$ cat config.mk
export PLATFORM = ihp-sg13g2
export DESIGN_NAME = stopwatch_ctrl
export DESIGN_NICKNAME = d
export VERILOG_FILES = /design/src/rtl/stopwatch_ctrl_pkg.sv /design/src/rtl/stopwatch_ctrl_bcd_digit.sv /design/src/rtl/stopwatch_ctrl.sv
export SDC_FILE = /design/constraint.sdc
export NUM_CORES = 1
export LEC_CHECK = 0
export BUFFER_PORTS_ARGS = -buffer_cell sg13g2_buf_2
export CAP_MARGIN = 15
export CORE_ASPECT_RATIO = 1.25
export CORE_UTILIZATION = 55
export DETAILED_ROUTE_END_ITERATION = 7
export HOLD_SLACK_MARGIN = 0.05
export PLACE_DENSITY = 0.78
export RECOVER_POWER = 50
export SLEW_MARGIN = 20
export SYNTH_ARGS = -nofsm -noshare
export SYNTH_HDL_FRONTEND = slang
export SYNTH_SLANG_ARGS = --single-unit
$ cat constraint.sdc
create_clock -name clk -period 1.6 [get_ports clk]
set_input_delay 0 -clock clk [delete_from_list [all_inputs] [get_ports clk]]
set_output_delay 0 -clock clk [all_outputs]
set_load 0.05 [all_outputs]
$ cat src/rtl/stopwatch_ctrl_pkg.sv
// Shared definitions for the stopwatch controller: FSM state encoding and BCD limits.
package stopwatch_pkg;

  typedef enum logic [1:0] {
    IDLE  = 2'b00,
    RUN   = 2'b01,
    PAUSE = 2'b10,
    LAP   = 2'b11
  } state_t;

  localparam logic [3:0] BCD_MAX = 4'd9;

endpackage

$ cat src/rtl/stopwatch_ctrl_bcd_digit.sv
// One decade (0..9) counter digit; carry marks the enable that wraps 9 to 0.
module bcd_digit
  import stopwatch_pkg::*;
(
  input  logic       clk,
  input  logic       reset,
  input  logic       clr,
  input  logic       en,
  output logic [3:0] q,
  output logic       carry
);

  always_ff @(posedge clk or negedge reset) begin
    if (!reset) begin
      q <= '0;
    end else if (clr) begin
      q <= '0;
    end else if (en) begin
      q <= (q == BCD_MAX) ? '0 : q + 4'd1;
    end
  end

  assign carry = en && (q == BCD_MAX);

endmodule

$ cat src/rtl/stopwatch_ctrl.sv
// Start/stop/lap stopwatch: prescaler, command FSM, lap freeze register and a
// cascade of BCD digits driving the display value.
module stopwatch_ctrl
  import stopwatch_pkg::*;
#(
  parameter int unsigned TICK_DIV = 10,
  parameter int unsigned DIGITS   = 4
) (
  input  logic                  clk,
  input  logic                  reset,
  input  logic                  start,
  input  logic                  stop,
  input  logic                  clear,
  input  logic                  lap,
  output logic [4*DIGITS-1:0]   bcd_out,
  output logic                  running,
  output logic                  lap_active,
  output logic                  overflow,
  output logic                  tick
);

  localparam int unsigned    PW       = (TICK_DIV > 1) ? $clog2(TICK_DIV) : 1;
  localparam logic [PW-1:0]  PRE_LAST = PW'(TICK_DIV - 1);

  state_t              state, state_next;
  logic [PW-1:0]       pre;
  logic [4*DIGITS-1:0] count;
  logic [4*DIGITS-1:0] lap_reg;
  logic [DIGITS:0]     en_chain;
  logic                counting;
  logic                inc;

  assign counting    = (state == RUN) || (state == LAP);
  assign inc         = counting && (pre == PRE_LAST) && !clear;
  assign en_chain[0] = inc;

  for (genvar i = 0; i < DIGITS; i++) begin : g_digit
    bcd_digit u_digit (
      .clk   (clk),
      .reset (reset),
      .clr   (clear),
      .en    (en_chain[i]),
      .q     (count[4*i +: 4]),
      .carry (en_chain[i+1])
    );
  end

  always_ff @(posedge clk or negedge reset) begin
    if (!reset) begin
      state <= IDLE;
    end else begin
      state <= state_next;
    end
  end

  always_comb begin
    state_next = state;
    if (clear) begin
      state_next = IDLE;
    end else begin
      unique case (state)
        IDLE:  if (start) state_next = RUN;
        RUN:   if (stop) state_next = PAUSE;
               else if (lap) state_next = LAP;
        LAP:   if (stop) state_next = PAUSE;
               else if (lap) state_next = RUN;
        PAUSE: if (!lap && start) state_next = RUN;
        default: state_next = IDLE;
      endcase
    end
  end

  // Lap capture samples the count from before this edge's increment.
  always_ff @(posedge clk or negedge reset) begin
    if (!reset) begin
      pre      <= '0;
      tick     <= 1'b0;
      overflow <= 1'b0;
      lap_reg  <= '0;
    end else begin
      tick <= inc;
      if (clear) begin
        pre      <= '0;
        overflow <= 1'b0;
      end else begin
        if (counting) begin
          pre <= (pre == PRE_LAST) ? '0 : pre + PW'(1);
        end
        if (en_chain[DIGITS]) begin
          overflow <= 1'b1;
        end
      end
      if ((state == RUN) && lap && !stop && !clear) begin
        lap_reg <= count;
      end
    end
  end

  always_comb begin
    running    = (state == RUN) || (state == LAP);
    lap_active = (state == LAP);
    bcd_out    = (state == LAP) ? lap_reg : count;
  end

endmodule

$ cat ihp-sg13g2_excerpts/config.mk
# From ihp-sg13g2/config.mk (excerpt)
# A value set with ?= is a default, which the design's own settings replace.
export DONT_USE_CELLS += \
sg13g2_lgcp_1 \
sg13g2_sighold \
sg13g2_slgcp_1 \
sg13g2_dfrbp_2
export IO_PLACER_V ?= Metal2
export IO_PLACER_H ?= Metal3
export CORE_MARGIN ?= 17.5
export PLACE_DENSITY ?= 0.65
export MIN_ROUTING_LAYER    ?= Metal2
export MAX_ROUTING_LAYER    ?= Metal5
$ cat ihp-sg13g2_excerpts/tech.lef
# From ihp-sg13g2/lef/sg13g2_tech.lef (excerpt)
LAYER Metal2
  TYPE ROUTING ;
  DIRECTION VERTICAL ;
  PITCH 0.48 ;
  WIDTH 0.20 ;
END Metal2
LAYER Metal3
  TYPE ROUTING ;
  DIRECTION HORIZONTAL ;
  PITCH 0.42 ;
  WIDTH 0.20 ;
END Metal3
LAYER Metal4
  TYPE ROUTING ;
  DIRECTION VERTICAL ;
  PITCH 0.48 ;
  WIDTH 0.20 ;
END Metal4
LAYER Metal5
  TYPE ROUTING ;
  DIRECTION HORIZONTAL ;
  PITCH 0.42 ;
  WIDTH 0.20 ;
END Metal5
# From ihp-sg13g2/lef/sg13g2_stdcell.lef (excerpt)
SITE CoreSite
  CLASS CORE ;
  SIZE 0.48 BY 3.78 ;
END CoreSite
$ cat ihp-sg13g2_excerpts/setRC.tcl
# From ihp-sg13g2/setRC.tcl (excerpt)
# Resistance in kohm and capacitance in pF, per um of wire. Final timing uses extracted values instead.
set_layer_rc -layer Metal2 -resistance 2.53519E-03 -capacitance 1.69121E-04
set_layer_rc -layer Metal3 -resistance 1.54329E-03 -capacitance 1.82832E-04
set_layer_rc -layer Metal4 -resistance 6.31424E-04 -capacitance 1.66454E-04
set_layer_rc -layer Metal5 -resistance 6.84051E-04 -capacitance 8.57431E-05
set_wire_rc -signal -resistance 2.07259E-03 -capacitance 1.73072E-04
set_wire_rc -clock -resistance 2.48603E-03 -capacitance 1.44812E-04
$ cat ihp-sg13g2_excerpts/cells.lib
/* An excerpt, not the whole library; the values are those that the flow read. It holds, for a
   selection of cell families, the type with the most total area after synthesis of the first run.
   It also covers part of the worst setup path after synthesis of the first run. Delay tables are
   given for some arcs of that path, cut to the rows and columns near its slews and loads. Other
   cells, attributes and tables are omitted. */
/* ihp-sg13g2/lib/sg13g2_stdcell_typ_1p20V_25C.lib */
library (sg13g2_stdcell_typ_1p20V_25C) {
  delay_model : table_lookup;
  capacitive_load_unit (1,pf);
  leakage_power_unit : "1pW";
  time_unit : "1ns";
  voltage_unit : "1V";
  nom_temperature : 25;
  nom_voltage : 1.2;
  operating_conditions (sg13g2_stdcell_typ_1p20V_25C) {
    process : 1;
    temperature : 25;
    voltage : 1.2;
  }
  lu_table_template (TIMING_DELAY_7x7ds1) {
    variable_1 : input_net_transition;
    variable_2 : total_output_net_capacitance;
  }
  cell (sg13g2_a21oi_1) {
    area : 9.072;
    cell_leakage_power : 114.477;
    pin (Y) {
      direction : "output";
      function : "!((A1*A2)+B1)";
    }
    pin (A1) {
      direction : "input";
      capacitance : 0.00301392;
      rise_capacitance : 0.00298592;
      fall_capacitance : 0.00304192;
    }
    pin (A2) {
      direction : "input";
      capacitance : 0.00304949;
      rise_capacitance : 0.00309582;
      fall_capacitance : 0.00300316;
    }
    pin (B1) {
      direction : "input";
      capacitance : 0.00287829;
      rise_capacitance : 0.0029488;
      fall_capacitance : 0.00280779;
    }
  }
  cell (sg13g2_a21oi_2) {
    area : 14.5152;
    pin (Y) {
      direction : "output";
      function : "!((A1*A2)+B1)";
      timing () {
        related_pin : "A2";
        timing_sense : negative_unate;
        timing_type : combinational;
        cell_rise (TIMING_DELAY_7x7ds1) {
          index_1 ("0.0186, 0.0966");
          index_2 ("0.001, 0.0468");
          values ( \
            "0.0509954, 0.185723", \
            "0.0785486, 0.218856" \
          );
        }
      }
    }
    pin (A1) {
      direction : "input";
      capacitance : 0.00581304;
      rise_capacitance : 0.00575811;
      fall_capacitance : 0.00586796;
    }
    pin (A2) {
      direction : "input";
      capacitance : 0.00608028;
      rise_capacitance : 0.00617136;
      fall_capacitance : 0.0059892;
    }
    pin (B1) {
      direction : "input";
      capacitance : 0.00564011;
      rise_capacitance : 0.00578165;
      fall_capacitance : 0.00549856;
    }
  }
  cell (sg13g2_buf_8) {
    area : 23.5872;
    pin (X) {
      direction : "output";
      function : "A";
      timing () {
        related_pin : "A";
        timing_sense : positive_unate;
        timing_type : combinational;
        cell_rise (TIMING_DELAY_7x7ds1) {
          index_1 ("0.174, 0.3294");
          index_2 ("0.001, 0.1872");
          values ( \
            "0.118276, 0.194256", \
            "0.153844, 0.234287" \
          );
        }
      }
    }
    pin (A) {
      direction : "input";
      capacitance : 0.00856578;
      rise_capacitance : 0.00870885;
      fall_capacitance : 0.00842272;
    }
  }
  cell (sg13g2_dfrbpq_1) {
    area : 48.9888;
    cell_leakage_power : 510.516;
    pin (Q) {
      direction : "output";
      function : "IQ";
    }
    pin (CLK) {
      direction : "input";
      capacitance : 0.00276968;
      rise_capacitance : 0.00296935;
      fall_capacitance : 0.00253673;
    }
    pin (D) {
      direction : "input";
      capacitance : 0.00141962;
      rise_capacitance : 0.00140953;
      fall_capacitance : 0.00142972;
    }
    pin (RESET_B) {
      direction : "input";
      capacitance : 0.00508666;
      rise_capacitance : 0.00509659;
      fall_capacitance : 0.00507838;
    }
    ff (IQ,IQN) {
      clear : "RESET_B'";
      clocked_on : "CLK";
      next_state : "D";
    }
  }
  cell (sg13g2_mux2_1) {
    area : 18.144;
    cell_leakage_power : 246.339;
    pin (X) {
      direction : "output";
      function : "(!S*A0)+(S*A1)";
    }
    pin (A0) {
      direction : "input";
      capacitance : 0.00278055;
      rise_capacitance : 0.00282301;
      fall_capacitance : 0.00273808;
    }
    pin (A1) {
      direction : "input";
      capacitance : 0.00288461;
      rise_capacitance : 0.0029269;
      fall_capacitance : 0.00284232;
    }
    pin (S) {
      direction : "input";
      capacitance : 0.00505031;
      rise_capacitance : 0.00509659;
      fall_capacitance : 0.00500403;
    }
  }
  cell (sg13g2_nand2_2) {
    area : 10.8864;
    pin (Y) {
      direction : "output";
      function : "!(A*B)";
      timing () {
        related_pin : "A";
        timing_sense : negative_unate;
        timing_type : combinational;
        cell_fall (TIMING_DELAY_7x7ds1) {
          index_1 ("0.0186, 0.0966, 0.174");
          index_2 ("0.001, 0.0468");
          values ( \
            "0.027759, 0.128487", \
            "0.0486642, 0.169885", \
            "0.0604594, 0.205843" \
          );
        }
      }
    }
    pin (A) {
      direction : "input";
      capacitance : 0.00559162;
      rise_capacitance : 0.00568422;
      fall_capacitance : 0.00549903;
    }
    pin (B) {
      direction : "input";
      capacitance : 0.00571313;
      rise_capacitance : 0.00595231;
      fall_capacitance : 0.00547395;
    }
  }
  cell (sg13g2_nor2_1) {
    area : 7.2576;
    cell_leakage_power : 82.9235;
    pin (Y) {
      direction : "output";
      function : "!(A+B)";
    }
    pin (A) {
      direction : "input";
      capacitance : 0.00304068;
      rise_capacitance : 0.00301218;
      fall_capacitance : 0.00306918;
    }
    pin (B) {
      direction : "input";
      capacitance : 0.00291906;
      rise_capacitance : 0.00299277;
      fall_capacitance : 0.00284534;
    }
  }
  cell (sg13g2_nor3_2) {
    area : 16.3296;
    pin (Y) {
      direction : "output";
      function : "!(A+B+C)";
      timing () {
        related_pin : "B";
        timing_sense : negative_unate;
        timing_type : combinational;
        cell_rise (TIMING_DELAY_7x7ds1) {
          index_1 ("0.0186, 0.0966");
          index_2 ("0.001, 0.0468, 0.078");
          values ( \
            "0.0646975, 0.269395, 0.406645", \
            "0.0892436, 0.298488, 0.43628" \
          );
        }
      }
    }
    pin (A) {
      direction : "input";
      capacitance : 0.00575969;
      rise_capacitance : 0.00569391;
      fall_capacitance : 0.00582547;
    }
    pin (B) {
      direction : "input";
      capacitance : 0.0057518;
      rise_capacitance : 0.00575015;
      fall_capacitance : 0.00575344;
    }
    pin (C) {
      direction : "input";
      capacitance : 0.00557185;
      rise_capacitance : 0.00574315;
      fall_capacitance : 0.00540054;
    }
  }
  cell (sg13g2_or3_1) {
    area : 12.7008;
    pin (X) {
      direction : "output";
      function : "(A+B+C)";
      timing () {
        related_pin : "B";
        timing_sense : positive_unate;
        timing_type : combinational;
        cell_fall (TIMING_DELAY_7x7ds1) {
          index_1 ("0.0966, 0.174, 0.3294");
          index_2 ("0.001, 0.0234, 0.039");
          values ( \
            "0.156272, 0.231527, 0.269774", \
            "0.177169, 0.254006, 0.292505", \
            "0.209146, 0.28931, 0.328312" \
          );
        }
      }
    }
    pin (A) {
      direction : "input";
      capacitance : 0.00259423;
      rise_capacitance : 0.00260481;
      fall_capacitance : 0.00258366;
    }
    pin (B) {
      direction : "input";
      capacitance : 0.00252763;
      rise_capacitance : 0.00256438;
      fall_capacitance : 0.00249088;
    }
    pin (C) {
      direction : "input";
      capacitance : 0.00240308;
      rise_capacitance : 0.00249939;
      fall_capacitance : 0.00230678;
    }
  }
}
Word level (Yosys, flattened, before mapping)
Index checks and enable logic that the tools add are counted.
{ "word_totals": {"word_cells": 74, "ff_bits": 40, "output_inout_bits": 20, "memories": 0, "input_bits": 6, "rom_bits": 0, "ram_bits": 0, "latchBits": 0} }
{ "classes": {"n_reduce_logical": 22, "add_sub_neg": 5, "n_shift": 0, "n_bitwise": 0, "multipliers": 0, "n_eq_ne": 12, "order_cmp": 0, "n_div": 0, "muxes": 26} }
{ "op_table": {"columns": ["op", "n"], "rows": [
  ["2-to-1 mux 4 bit", 15],
  ["adder 4 x 1 -> 4 bit, second input constant", 5],
  ["== test 4 bit, second input constant", 5],
  ["2-to-1 mux 16 bit", 1],
  ["2-to-1 mux 2 bit", 7],
  ["nonzero test 2 bit", 6],
  ["logical AND 1 bit", 10],
  ["!= test 4 bit, second input constant", 2],
  ["one-hot mux 2 bit (4 select lines)", 1],
  ["!= test 3 bit, second input constant", 2],
  ["== test 2 bit, second input constant", 2],
  ["AND reduction 4 bit", 1],
  ["zero test 1 bit", 3],
  ["== test 2 x 1 -> 1 bit, second input constant", 1],
  ["zero test 2 bit", 1],
  ["2-to-1 mux 1 bit", 2],
  ["logical OR 1 bit", 1]
]} }

Depth between registers and ports, before layout
Gate-level depths: netlist of the first run.
{ "logic_depth": {"ltp_word": 10, "mapped_depth": 6, "ltp_nobuf": 5} }

Cells and area by module
Synthesis of the first run repeated with hierarchy kept, for this count alone.
{ "unflattened": {"cells_unflattened": 193, "area_unflattened_um2": 3772.1} }
{ "modules_own_cells": {"columns": ["module", "cells_each", "area_per_inst_um2", "n_inst", "seq_area_each_um2"], "rows": [
  ["stopwatch_ctrl", 97, 2197.2, 1, 1175.7],
  ["bcd_digit", 24, 393.7, 4, 196.0]
]} }

Worst setup path before layout of the first run
No wires, ideal clock.
{ "synth_timing": {"path_kind": "reg2reg", "start": "register state[0]", "end": "register overflow", "synth_period_minus_slack_ns": 1.344, "path_slack_ns": 0.256, "n_path_buf": 1, "t_arrival_ns": 1.220, "path_stages_with_launch": 7, "setup_ns": 0.124, "t_required_ns": 1.476, "cell_sequence": "dfrbpq_1 -> buf_8 -> nand2_2 -> nor3_2 -> nand3_1 -> or3_1 -> a21oi_2"} }
{ "synth_via": {"elab_chain_cells": 9, "word_cells_on_any_way": 10, "classes_between": "eq/ne (2); reduce/logical (8)"} }
{ "synth_lines": {"columns": ["item", "line_no", "text"], "rows": [
  ["start, declared", "stopwatch_ctrl.sv:25", "state_t state, state_next;"],
  ["start signal, assigned", "stopwatch_ctrl.sv:52", "state <= state_next;"],
  ["== test 2 x 1 -> 1 bit or == test 2 bit (tied branches)", "stopwatch_ctrl.sv:33", "assign counting = (state == RUN) || (state == LAP);"],
  ["logical OR 1 bit *", "stopwatch_ctrl.sv:33", null],
  ["logical AND 1 bit * (2 in a row)", "stopwatch_ctrl.sv:34", "assign inc = counting && (pre == PRE_LAST) && !clear;"],
  ["logical AND 1 bit * (4 in a row)", "stopwatch_ctrl_bcd_digit.sv:23", "assign carry = en && (q == BCD_MAX);"],
  ["nonzero test 2 bit (no source line) *", null, null],
  ["end signal, assigned", "stopwatch_ctrl.sv:78", "overflow <= 1'b0;"],
  ["end signal, assigned", "stopwatch_ctrl.sv:84", "overflow <= 1'b0;"],
  ["end signal, assigned", "stopwatch_ctrl.sv:90", "overflow <= 1'b1;"],
  ["end, declared", "stopwatch_ctrl.sv:18", "output logic overflow,"]
]} }
Every way passes the cells marked *; elsewhere a longest branch is shown, timed or not.
A chain may end at the register's enable or synchronous reset.

Final worst setup path of the first run
{ "layout_timing": {"start": "register state[0]", "end": "register state[0]"} }
{ "layout_via": {"elab_chain_cells": 3, "word_cells_on_any_way": 11, "classes_between": "eq/ne (7); mux (2); reduce/logical (2)"} }
{ "layout_lines": {"columns": ["item", "line_no", "text"], "rows": [
  ["== test 2 x 1 -> 1 bit (tied with other cells)", "stopwatch_ctrl.sv:61", "unique case (state)"],
  ["!= test 4 bit (no source line) (tied with other cells)", null, null],
  ["AND reduction 4 bit (no source line) or 2-to-1 mux 2 bit (tied branches)", null, null]
]} }
Several ways; a longest one is shown, not always the timed one.

The excerpt's cells in the synthesized netlist of the first run
{ "synth_cells_by_type": {"columns": ["lib_cell", "n", "area_um2"], "rows": [
  ["dfrbpq_1", 40, 1959.6],
  ["mux2_1", 34, 616.9],
  ["nor2_1", 16, 116.1],
  ["a21oi_1", 10, 90.7],
  ["buf_8", 3, 70.8],
  ["or3_1", 3, 38.1],
  ["nor3_2", 1, 16.3],
  ["a21oi_2", 1, 14.5],
  ["nand2_2", 1, 10.9],
  ["types not in the excerpt (19)", 86, 865.5],
  ["total", 195, 3799.4]
]} }

Slew, load and delay along the worst setup path after synthesis of the first run
No wires, ideal clock.
{ "synth_launch": {"path_kind": "reg2reg", "launch_clock_arrival_ns": 0.0000} }
{ "synth_path_arcs": {"columns": ["lib_cell", "arc", "edges", "input_transition_ns", "fanout", "output_load_pF", "arc_delay_ns", "out_arrival_ns"], "rows": [
  ["dfrbpq_1", "CLK->Q", "rise->rise", 0.0000, 2, 0.0587, 0.3107, 0.3107],
  ["buf_8", "A->X", "rise->rise", 0.2446, 8, 0.0285, 0.1459, 0.4567],
  ["nand2_2", "A->Y", "rise->fall", 0.0379, 6, 0.0235, 0.0850, 0.5416],
  ["nor3_2", "B->Y", "fall->rise", 0.0836, 9, 0.0284, 0.2100, 0.7516],
  ["nand3_1", "A->Y", "rise->fall", 0.2128, 5, 0.0162, 0.2108, 0.9624],
  ["or3_1", "B->X", "fall->fall", 0.1805, 1, 0.0060, 0.1957, 1.1581],
  ["a21oi_2", "A2->Y", "fall->rise", 0.0453, 1, 0.0014, 0.0616, 1.2198]
]} }
{ "synth_path_end": {"t_arrival_ns": 1.2198, "t_required_ns": 1.4755, "path_slack_ns": 0.2558} }

==> summary.md, run 1 <==
| Metric | Value |
|---|---|
| Metal4 Track Usage GR | `0%` |
| Post-route cell area | `0.00427 mm²` |
| Mapped Nets | `~200` |
| Worst skew pair latency | `0.23 ns` |
| R2R setup slack | `0.21 ns` |
| Net Sw Frac | `13.9%` |
| Crit Path Class | `reg2reg` |
| R2R cell count | `5` |
| Vias in the first global route | `1549` |
| Boundary Pins | `26` |
| Sequential area share after synthesis | `51.6%` |
| Final wirelength | `5620 µm` |
| Yosys top cell by area | `dfrbpq_1` |
| Clock Skew | `0.00571 ns` |
| Setup violators final | `0` |
| Drc violations | `0` |
| Setup crit start kind | `flip-flop` |
| Worst slew pin tran | `0.303 ns` |
| Fin. Hold Viols | `0` |
| Most frequent CP cell | `dlygate4sd3_1` |
| Worst r2r src | `state[0]$_DFFE_PN0P_` |
| Starting Density | `56.7%` |
| Crit Reg-Reg Endpoint | `state[0]$_DFFE_PN0P_` |
| Sequential power share | `73.5%` |
| Hold depth | `4` |
| Num rows | `24` |
| CTS root buf | `buf_4` |
| Logic pwr share | `4.1%` |
| Clock Power Share | `22.4%` |
| Compound-cell area share of the yosys netlist | `5.35%` |
| Slew Limit Fails | `0` |
| Diode count | `0` |
| Commonest non-fill, non-tap cell in the layout | `dfrbpq_1` |
| Minimum clock period | `1.39 ns` |
| Grt total ovfl | `0` |
| Bufs on Longest Clock Path | `2` |
| DRT Pass-1 Iters | `4` |
| Setup TNS | `0 ns` |
| Worst-path cell with the longest stage delay | `dlygate4sd3_1` |
| DP Wirelength | `slightly above 4000 µm` |
| Pin count of the biggest net entering global routing | `9` |
| MaxCap Viol Count | `0` |
| Net switching power | `0.000260 W` |
| Proportion of synthesized area in mux cells | `17.3%` |
| Post-synthesis xor/xnor area fraction | `3.44%` |
| Int Power | `~0.0016 W` |
| Cts bufs inserted | `9` |
| First-pass GRT wire length | `9440 µm` |
| Metal2 usage | `16.7%` |
| Largest stage delay on the critical path | `0.39 ns` |
| Synth warn | `1` |
| IO Port Bufs | `25` |
| GRT Max-Usage Layer | `Metal2` |
| Dpl cell area | `0.00404 mm²` |
| Starting DRT DRC Count | `118` |
| CP max FO | `8` |
| Fmax | `717 MHz` |
| Avg WL per Cell | `22.9 µm` |
| Reg clk slew, reported paths | `0.04 ns` |
| Critical path, cell by cell | `buf_1 -> nand3b_1 -> dlygate4sd3_1 -> a21oi_1 -> dlygate4sd3_1` |
| Commonest cells after routing, fill and taps aside | `40 x dfrbpq_1, 34 x mux2_1, 21 x buf_2, 20 x buf_1, 16 x nor2_1` |
| Fin crit share | `87.1%` |
| Status | `finished, final reports clean` |
| Area Growth Syn to Fin | `12.3%` |
| Core area | `between 0.006 and 0.007 mm²` |
| Tapcells | `0` |
| Final Net Count | `around 250` |
| Vias | `roughly 1500` |
| Drt via density | `roughly 6` |
| Netlist Area Pre-Place | `0.00380 mm²` |
| Power Dens Cells | `between 400 and 500 mW/mm²` |
| Synth Register Bits | `40` |
| Proportion of layout cells with a drive suffix above 1 | `between 10% and 20%` |
| CTS sink cnt | `40` |
| Post-route ant nets | `0` |
| Post-synth cell types | `28` |
| GP Congestion | `about 0.50` |
| Post-synth top area share | `51.6%` |
| Leak | `172 nW` |
| HP Start | `lap` |
| Main synth FF type | `dfrbpq_1` |
| H-tree depth | `3` |
| Number of antenna violations at the first check in global routing | `0` |
| GRT Metal3 Usage | `9.08%` |
| Worst hold path class | `in2reg` |
| Hold Path End | `state[1]$_DFFE_PN0P_` |
| Synth Area per Inst | `19.5 µm²` |
| Die Ht | `128 µm` |
| CTS tree | `done` |
| DIE WIDTH | `109 µm` |
| Main combinational cell family by area after synthesis | `simple AND/OR/NAND/NOR gates` |
| RSZ-0062 raised after global routing | `false` |
| Die Area | `0.0140 mm²` |
| Critical Path AT | `1.50 ns` |
| Simple logic cell fraction of the synthesized area | `18.0%` |
| Critical Path RT | `1.71 ns` |
| GRT Total Usage | `6.15%` |
| CP Capture Type | `flip-flop` |
| Max-fanout violation count | `0` |
| Slew headroom | `87.9%` |
| Cell count after synthesis | `195` |
| Max rail drop VDD | `5230 µV` |
| Synth area leaders | `dfrbpq_1 52%, mux2_1 16%, nor2_1 3.1%` |
worst max-delay path: cells and delay by family, from the launching register on:
kind | cells | cell delay [ns]
AOI/OAI and AO/OA | 1 | 0.07
buffers and inverters | 3 | 0.91
DFF | 1 | 0.18
and+or+nand+nor | 1 | 0.12
worst max path at each step:
stage	slack, ns	start	end
after floorplan	0.26	state[0]$_DFFE_PN0P_	overflow$_DFFE_PN0P_
after global placement	0.40	g_digit[1].u_digit.q[0]$_DFFE_PN0P_	g_digit[3].u_digit.q[1]$_DFFE_PN0P_
after detailed placement	0.37	g_digit[1].u_digit.q[0]$_DFFE_PN0P_	overflow$_DFFE_PN0P_
after CTS	0.16	state[0]$_DFFE_PN0P_	state[1]$_DFFE_PN0P_
after global routing	0.06	pre[0]$_DFFE_PN0P_	g_digit[2].u_digit.q[1]$_DFFE_PN0P_
final	0.21	state[0]$_DFFE_PN0P_	state[0]$_DFFE_PN0P_
cells in the mapped netlist, types with 4 or more instances:
cell type,number
nand3_1,6
o21ai_1,8
a21oi_1,10
mux2_1,34
dfrbpq_1,40
nor2_1,16
nor2b_1,8
inv_1,12
nand2b_1,8
nand2_1,8
nor3_1,4
xnor2_1,6
nand4_1,4
area by class of cell:
type,instances,area [µm²]
Timing Repair Buffer,48,450
Fill cell,350,2440
Inverter,12,65.3
Sequential cell,40,1960
Multi-Input combinational cell,136,1660
Clock buffer,9,131
layer usage:
| layer | vias up | routed length, µm |
|---|---|---|
| Metal1 | 810 | - |
| Metal2 | 642 | 3180 |
| Metal3 | 20 | 2330 |
| Metal4 | 2 | 75 |
| Metal5 | - | 31 |
stage by stage:
step | util [%] | total power [W] | worst slack [ns] | instances | hold WS, ns
floorplan | - | 0.00143 | 0.256 | 195 | 0.0970
global placement | 60.3 | 0.00145 | 0.395 | 229 | 0.195
detailed placement | 60.3 | 0.00145 | 0.368 | 229 | 0.197
CTS | 63.9 | 0.00188 | 0.157 | 245 | 0.0771
global route | 63.6 | 0.00192 | 0.0588 | 245 | 0.100
finish | 63.6 | 0.00187 | 0.206 | 245 | 0.0984
cell families (layout without fill, tap and decap cells):
| logic type | after synthesis | after routing |
|---|---|---|
| xor gates and xnor gates | 9 | 9 |
| buffers and inverters | 19 | 69 |
| muxes | 36 | 36 |
| DFF | 40 | 40 |
| and+or+nand+nor | 70 | 70 |
| AOI/OAI and AO/OA | 21 | 21 |
power by group through the flow:
stage | logic (W) | registers [W] | clock network (W)
after floorplan | 0.0000369 | 0.00139 | 0
after global placement | 0.0000633 | 0.00139 | 0
after detailed placement | 0.0000646 | 0.00139 | 0
after CTS | 0.0000769 | 0.00137 | 0.000428
after global routing | 0.0000842 | 0.00137 | 0.000465
final | 0.0000763 | 0.00137 | 0.000418
timing repair:
item	in CTS	in global routing
hold buffers	7	0
endpoints found under the hold margin	9	0
endpoints found under the setup margin	0	1
setup buffers	0	0
gates resized for setup	0	1
(Power assumes the default switching activity.)
==> run 2, diff against run 1 <==
--- a/config.mk
+++ b/config.mk
@@ -8,10 +8,10 @@
 export BUFFER_PORTS_ARGS = -buffer_cell sg13g2_buf_2
 export CAP_MARGIN = 15
 export CORE_ASPECT_RATIO = 1.25
-export CORE_UTILIZATION = 55
+export CORE_UTILIZATION = 58
 export DETAILED_ROUTE_END_ITERATION = 7
 export HOLD_SLACK_MARGIN = 0.05
-export PLACE_DENSITY = 0.78
+export PLACE_DENSITY = 0.82
 export RECOVER_POWER = 50
 export SLEW_MARGIN = 20
 export SYNTH_ARGS = -nofsm -noshare
==> summary.md, run 2 (synthesized netlist as in run 1, its figures left out) <==
| Metric | Value |
|---|---|
| Status | `finished, final reports clean` |
| Critical path buffers and inverters | `3` |
| Worst skew pair latency | `0.22 ns` |
| R2R cell count | `5` |
| CTS root buf | `buf_4` |
| Setup crit start kind | `flip-flop` |
| Metal2 WL | `3060 µm` |
| Crit Path Class | `reg2reg` |
| Slew headroom | `88.0%` |
| Cts bufs inserted | `9` |
| Final WS setup | `0.221 ns` |
| Worst setup startpoint | `state[0]$_DFFE_PN0P_` |
| Setup TNS | `0 ns` |
| Vias | `around 1500` |
| Critical Path AT | `1.48 ns` |
| Max rail drop VDD | `3600 µV` |
| Die Ht | `125 µm` |
| Fin util | `67.8%` |
| Starting Density | `60.7%` |
| Drt via density | `just over 6` |
| DRT Pass-1 Iters | `4` |
| Final Net Count | `approximately 250` |
| Hold_buf cts | `6` |
| Resized cells post-CTS | `0` |
| Clock Skew | `0.00535 ns` |
| CP Depth | `5` |
| Largest stage delay on the critical path | `0.39 ns` |
| Most frequent CP cell | `dlygate4sd3_1` |
| Post-placement setup slack | `between 0.3 and 0.4 ns` |
| Minimum clock period | `1.38 ns` |
| Critical path, cell by cell | `buf_1 -> nand3b_1 -> dlygate4sd3_1 -> a21oi_1 -> dlygate4sd3_1` |
| Post-CTS setup buffer count | `0` |
| Proportion of layout cells with a drive suffix above 1 | `14.8%` |
| First-pass GRT wire length | `9370 µm` |
| Fin. Hold Viols | `0` |
| Leak | `149 nW` |
| Number of antenna violations at the first check in global routing | `0` |
| H-tree depth | `3` |
| Pin count of the biggest net entering global routing | `9` |
| Post-route ant nets | `0` |
| Power Dens Cells | `approximately 440 mW/mm²` |
| Reg clk slew, reported paths | `around 0.040 ns` |
| WHS | `0.0975 ns` |
| Worst-path cell with the longest stage delay | `dlygate4sd3_1` |
| Crit path max-delay family | `buffers and inverters` |
| Commonest cells after routing, fill and taps aside | `40 x dfrbpq_1, 34 x mux2_1, 21 x buf_1, 20 x buf_2, 16 x nor2_1` |
| Starting DRT DRC Count | `between 90 and 100` |
| Tapcells | `0` |
| Fin crit share | `86.2%` |
| Worst hold path class | `in2reg` |
| Num rows | `23` |
| Grt total ovfl | `0` |
| Boundary Pins | `26` |
| Avg WL per Cell | `22.9 µm` |
| GP Congestion | `around 0.49` |
| DIE WIDTH | `107 µm` |
| Final wirelength | `5580 µm` |
| Bufs on Longest Clock Path | `2` |
| CTS tree | `done` |
| CTS sink cnt | `40` |
| DP Wirelength | `4110 µm` |
| IO Port Bufs | `25` |
| Critical Path RT | `1.70 ns` |
| GRT Total Usage | `under 10%` |
| Core area | `0.00626 mm²` |
| Hold depth | `4` |
| Vias in the first global route | `1583` |
| MaxCap Viol Count | `0` |
| RSZ-0062 raised after global routing | `false` |
| Diode count | `0` |
| Metal3 wire length | `around 2400 µm` |
| CP max FO | `8` |
| Area Growth Syn to Fin | `11.7%` |
| Uppermost routed layer | `Metal4` |
| Die Area | `0.0135 mm²` |
| Fmax | `725 MHz` |
| Slew Limit Fails | `0` |
| CP Capture Type | `flip-flop` |
| Fill cell total of the finished layout | `slightly below 300` |
| Metal4 wire len | `86 µm` |
| Max-fanout violation count | `0` |
| Drc violations | `0` |
| HP Start | `lap` |
| Setup violators final | `0` |
| Worst slew pin tran | `approximately 0.30 ns` |
| Worst r2r src | `state[0]$_DFFE_PN0P_` |
| Commonest non-fill, non-tap cell in the layout | `dfrbpq_1` |
run 2: cell types whose count changed in the layout (fill, tap and decap cells not counted), sizes merged:
cell         previous run  this run
dlygate4sd3             7         6
run 2: cell type report:
class / count / area (µm²) / area share, %
Inverter: 12 / 65.3 / 1.54
Clock buffer: 9 / 131 / 3.08
Sequential cell: 40 / 1960 / 46.2
Timing Repair Buffer: 47 / 432 / 10.2
Multi-Input combinational cell: 136 / 1660 / 39.0
run 2: routing by layer:
metal,global-route usage (%),vias to the layer above
Metal5,0,-
Metal4,0,0
Metal3,9.47,14
Metal2,15.9,670
Metal1,-,803
run 2: stage by stage:
step | instances | power (W) | area, µm²
detailed placement | 229 | 0.00145 | 4040
finish | 244 | 0.00186 | 4240
CTS | 244 | 0.00187 | 4270
global placement | 229 | 0.00145 | 4040
floorplan | 195 | 0.00143 | 3800
global route | 244 | 0.00190 | 4240
run 2: worst paths after layout:
| check | end | slack, ns |
|---|---|---|
| max in group asynchronous | lap_reg[14]$_DFFE_PN0P_ | 0.64 |
| max reg2reg | state[0]$_DFFE_PN0P_ | 0.22 |
| min reg2reg | overflow$_DFFE_PN0P_ | 0.30 |
| min | state[1]$_DFFE_PN0P_ | 0.1 |
| max | state[0]$_DFFE_PN0P_ | 0.22 |
| min in group asynchronous | lap_reg[1]$_DFFE_PN0P_ | 0.42 |
run 2: power by group:
group	internal (W)	total [W]	switching (W)
logic	0.0000333	0.0000737	0.0000404
clock network	0.000206	0.000413	0.000207
registers	0.00136	0.00137	0.00000580
run 2: worst min-delay path: cells and delay by family:
family,cells,cell delay (ns)
AOI/OAI and AO/OA,1,0.08
and+or+nand+nor,2,0.13
buffers and inverters,1,0.08
==> run 3, diff against run 2 <==
--- a/config.mk
+++ b/config.mk
@@ -12,8 +12,8 @@
 export DETAILED_ROUTE_END_ITERATION = 7
 export HOLD_SLACK_MARGIN = 0.05
 export PLACE_DENSITY = 0.82
-export RECOVER_POWER = 50
 export SLEW_MARGIN = 20
 export SYNTH_ARGS = -nofsm -noshare
 export SYNTH_HDL_FRONTEND = slang
+export SYNTH_HIERARCHICAL = 1
 export SYNTH_SLANG_ARGS = --single-unit
==> summary.md, run 3 <==
| Metric | Value |
|---|---|
| DP Wirelength | `4940 µm` |
| Power Dens Cells | `432 mW/mm²` |
| Crit path max-delay family | `simple AND/OR/NAND/NOR gates` |
| Net switching power | `0.000274 W` |
| Netlist Area Pre-Place | `0.00377 mm²` |
| DIE WIDTH | `107 µm` |
| Largest stage delay on the critical path | `between 0.15 and 0.2 ns` |
| Main synth FF type | `dfrbpq_1` |
| Crit Path Class | `reg2reg` |
| First-pass GRT wire length | `approximately 11000 µm` |
| Yosys top cell by area | `dfrbpq_1` |
| Cell count after synthesis | `193` |
| Boundary Pins | `26` |
| Post-route ant nets | `0` |
| Critical path buffers and inverters | `1` |
| Setup violators final | `2` |
| H-tree depth | `3` |
| DRT Pass-1 Iters | `4` |
| Sequential area share after synthesis | `51.9%` |
| Drt via density | `a little over 6` |
| Count leader, synth | `dfrbpq_1` |
| Net Sw Frac | `14.3%` |
| Slew Limit Fails | `0` |
| Pin count of the biggest net entering global routing | `9` |
| Dpl cells | `239` |
| Mapped Nets | `199` |
| Bufs on Longest Clock Path | `2` |
| GP Congestion | `0.487` |
| Num rows | `23` |
| Diode count | `0` |
| Failing checks | `setup timing` |
| MaxCap Viol Count | `0` |
| Minimum clock period | `1.64 ns` |
| Reg clk slew, reported paths | `0.04 ns` |
| Starting DRT DRC Count | `107` |
| Vias in the first global route | `1618` |
| Vias | `between 1500 and 2000` |
| Final WS setup | `-0.0367 ns` |
| Synth Register Bits | `40` |
| Int Power | `around 0.0016 W` |
| Worst hold path class | `in2reg` |
| CP max FO | `4` |
| Logic pwr share | `3.9%` |
| Critical Path RT | `1.70 ns` |
| Commonest cells after routing, fill and taps aside | `38 x dfrbpq_1, 37 x buf_1, 27 x buf_2, 26 x mux2_1, 16 x nor2b_1` |
| Die Ht | `125 µm` |
| Tapcells | `0` |
| CTS sink cnt | `40` |
| Cts bufs inserted | `9` |
| Critical path, cell by cell | `nand2b_1 -> nor4_2 -> and2_2 -> nand2_2 -> nor2_2 -> and2_1 -> nand2_2 -> nor2_2 -> and2_1 -> nand2_2 -> nor2_2 -> and2_2 -> buf_1 -> a21oi_2 -> o21ai_1` |
| Worst skew pair latency | `0.23 ns` |
| Number of antenna violations at the first check in global routing | `0` |
| Post-synth cell types | `27` |
| Slew headroom | `89.5%` |
| Non-Filler Instances | `264` |
| Fin crit share | `102%` |
| Worst slew pin tran | `0.263 ns` |
| Sequential power share | `71.0%` |
| Proportion of layout cells with a drive suffix above 1 | `27.3%` |
| Commonest non-fill, non-tap cell in the layout | `dfrbpq_1` |
| Post-synth top area share | `51.9%` |
| CTS root buf | `buf_4` |
| Max-fanout violation count | `0` |
| CP Capture Type | `flip-flop` |
| CTS tree | `done` |
| Area Growth Syn to Fin | `17.7%` |
| Clock Skew | `~0.0063 ns` |
| Post-placement setup slack | `-0.0774 ns` |
| Fmax | `about 610 MHz` |
| Clock Power Share | `25.1%` |
| Final Net Count | `265` |
| Avg WL per Cell | `25.1 µm` |
| Synth area leaders | `dfrbpq_1 52%, mux2_1 13%, nor2b_1 3.8%` |
| Fin. Hold Viols | `0` |
| Die Area | `0.0134 mm²` |
| Status | `finished with violations` |
| Critical Path AT | `between 1.5 and 2 ns` |
| RSZ-0062 raised after global routing | `true` |
| Worst-path cell with the longest stage delay | `dfrbpq_1` |
| Grt total ovfl | `0` |
| Synth Area per Inst | `19.5 µm²` |
| Leak | `around 140 nW` |
| Max rail drop VDD | `around 3500 µV` |
| Synth top cells by count | `40 x dfrbpq_1, 26 x mux2_1, 16 x nor2_1, 16 x nor2b_1, 12 x nand2_1` |
| Final wirelength | `roughly 6600 µm` |
| Synth warn | `7` |
| Core area | `0.00622 mm²` |
| Setup crit start kind | `flip-flop` |
| R2R setup slack | `-0.04 ns` |
| GRT Total Usage | `approximately 7.4%` |
| Starting Density | `60.7%` |
| Drc violations | `0` |
| IO Port Bufs | `25` |
==> run 3: changes by cell type in the layout (fill, tap and decap cells not counted), moves of 7 or more <==
cell / change
buf_1: +16
inv_1: -10
nand2_2: +10
mux2_1: -8
nor2b_1: +8
buf_2: +7
==> run 3: worst reg2reg max path: cells and delay by family, from the launching register on <==
family,cells,stage delay [ns]
AND/OR/NAND/NOR,12,1.11
flip-flops,1,0.18
AO/OA/AOI/OAI,2,0.13
buffers and inverters,1,0.08
==> run 3: area by class of cell <==
type / count / area [µm²]
flip-flops and latches: 40 / 1960
clock buffers: 16 / 181
repair buffers: 60 / 512
multi-input cells: 146 / 1770
inverters: 2 / 10.9
fillers: 279 / 1780
==> run 3: logic make-up after synthesis <==
kind of cell,after synthesis,share of synthesized area (%)
AO/OA/AOI/OAI,23,6.11
XOR/XNOR,10,3.85
AND/OR/NAND/NOR,81,19.8
flip-flops,40,51.9
buffers and inverters,7,2.60
multiplexers,32,15.7
==> run 3: final timing paths <==
path	cells after the start	to	start
max	15	g_digit[3].u_digit/q[3]$_DFFE_PN0P_	pre[2]$_DFFE_PN0P_
min	4	state[0]$_DFFE_PN0P_	lap
max reg2reg	15	g_digit[3].u_digit/q[3]$_DFFE_PN0P_	pre[2]$_DFFE_PN0P_
min reg2reg	1	lap_reg[14]$_DFFE_PN0P_	lap_reg[14]$_DFFE_PN0P_
max in group asynchronous	4	tick$_DFF_PN0_	reset
min in group asynchronous	2	pre[1]$_DFFE_PN0P_	reset
==> run 3: timing repair <==
item                                    4_1_cts  5_1_grt
setup buffers                                 4        4
hold buffers                                  3        0
pin swaps                                     6        2
gates resized for setup                       2        5
endpoints found under the setup margin        4       13
gates cloned                                  0        0
endpoints found under the hold margin         8        0
==> run 3: metrics by stage <==
stage | util, % | TNS [ns] | total power, W | hold slack (ns) | cell area (µm²)
6_report | 71.4 | -0.0573 | 0.00192 | 0.0538 | 4440
3_3_place_gp | 66.6 | 0 | 0.00144 | 0.166 | 4140
4_1_cts | 70.9 | -0.00537 | 0.00193 | 0.0537 | 4410
3_5_place_dp | 66.6 | -0.117 | 0.00145 | 0.186 | 4140
2_1_floorplan | - | -1.17 | 0.00142 | 0.0499 | 3810
5_1_grt | 71.4 | -0.638 | 0.00198 | 0.0554 | 4440
==> run 3: metal layers <==
metal,wire length (µm),global-route usage [%],vias up
Metal5,0,0,-
Metal4,245,0,0
Metal2,3970,21.3,734
Metal3,2400,9.58,59
Metal1,-,-,828
==> run 3: power groups by stage <==
| stage | Sequential (W) | Combinational, W | Clock (W) |
|---|---|---|---|
| 2_1_floorplan | 0.00138 | 0.0000345 | 0 |
| 3_3_place_gp | 0.00138 | 0.0000668 | 0 |
| 3_5_place_dp | 0.00138 | 0.0000698 | 0 |
| 4_1_cts | 0.00136 | 0.0000748 | 0.000493 |
| 5_1_grt | 0.00136 | 0.0000818 | 0.000532 |
| 6_report | 0.00136 | 0.0000750 | 0.000481 |
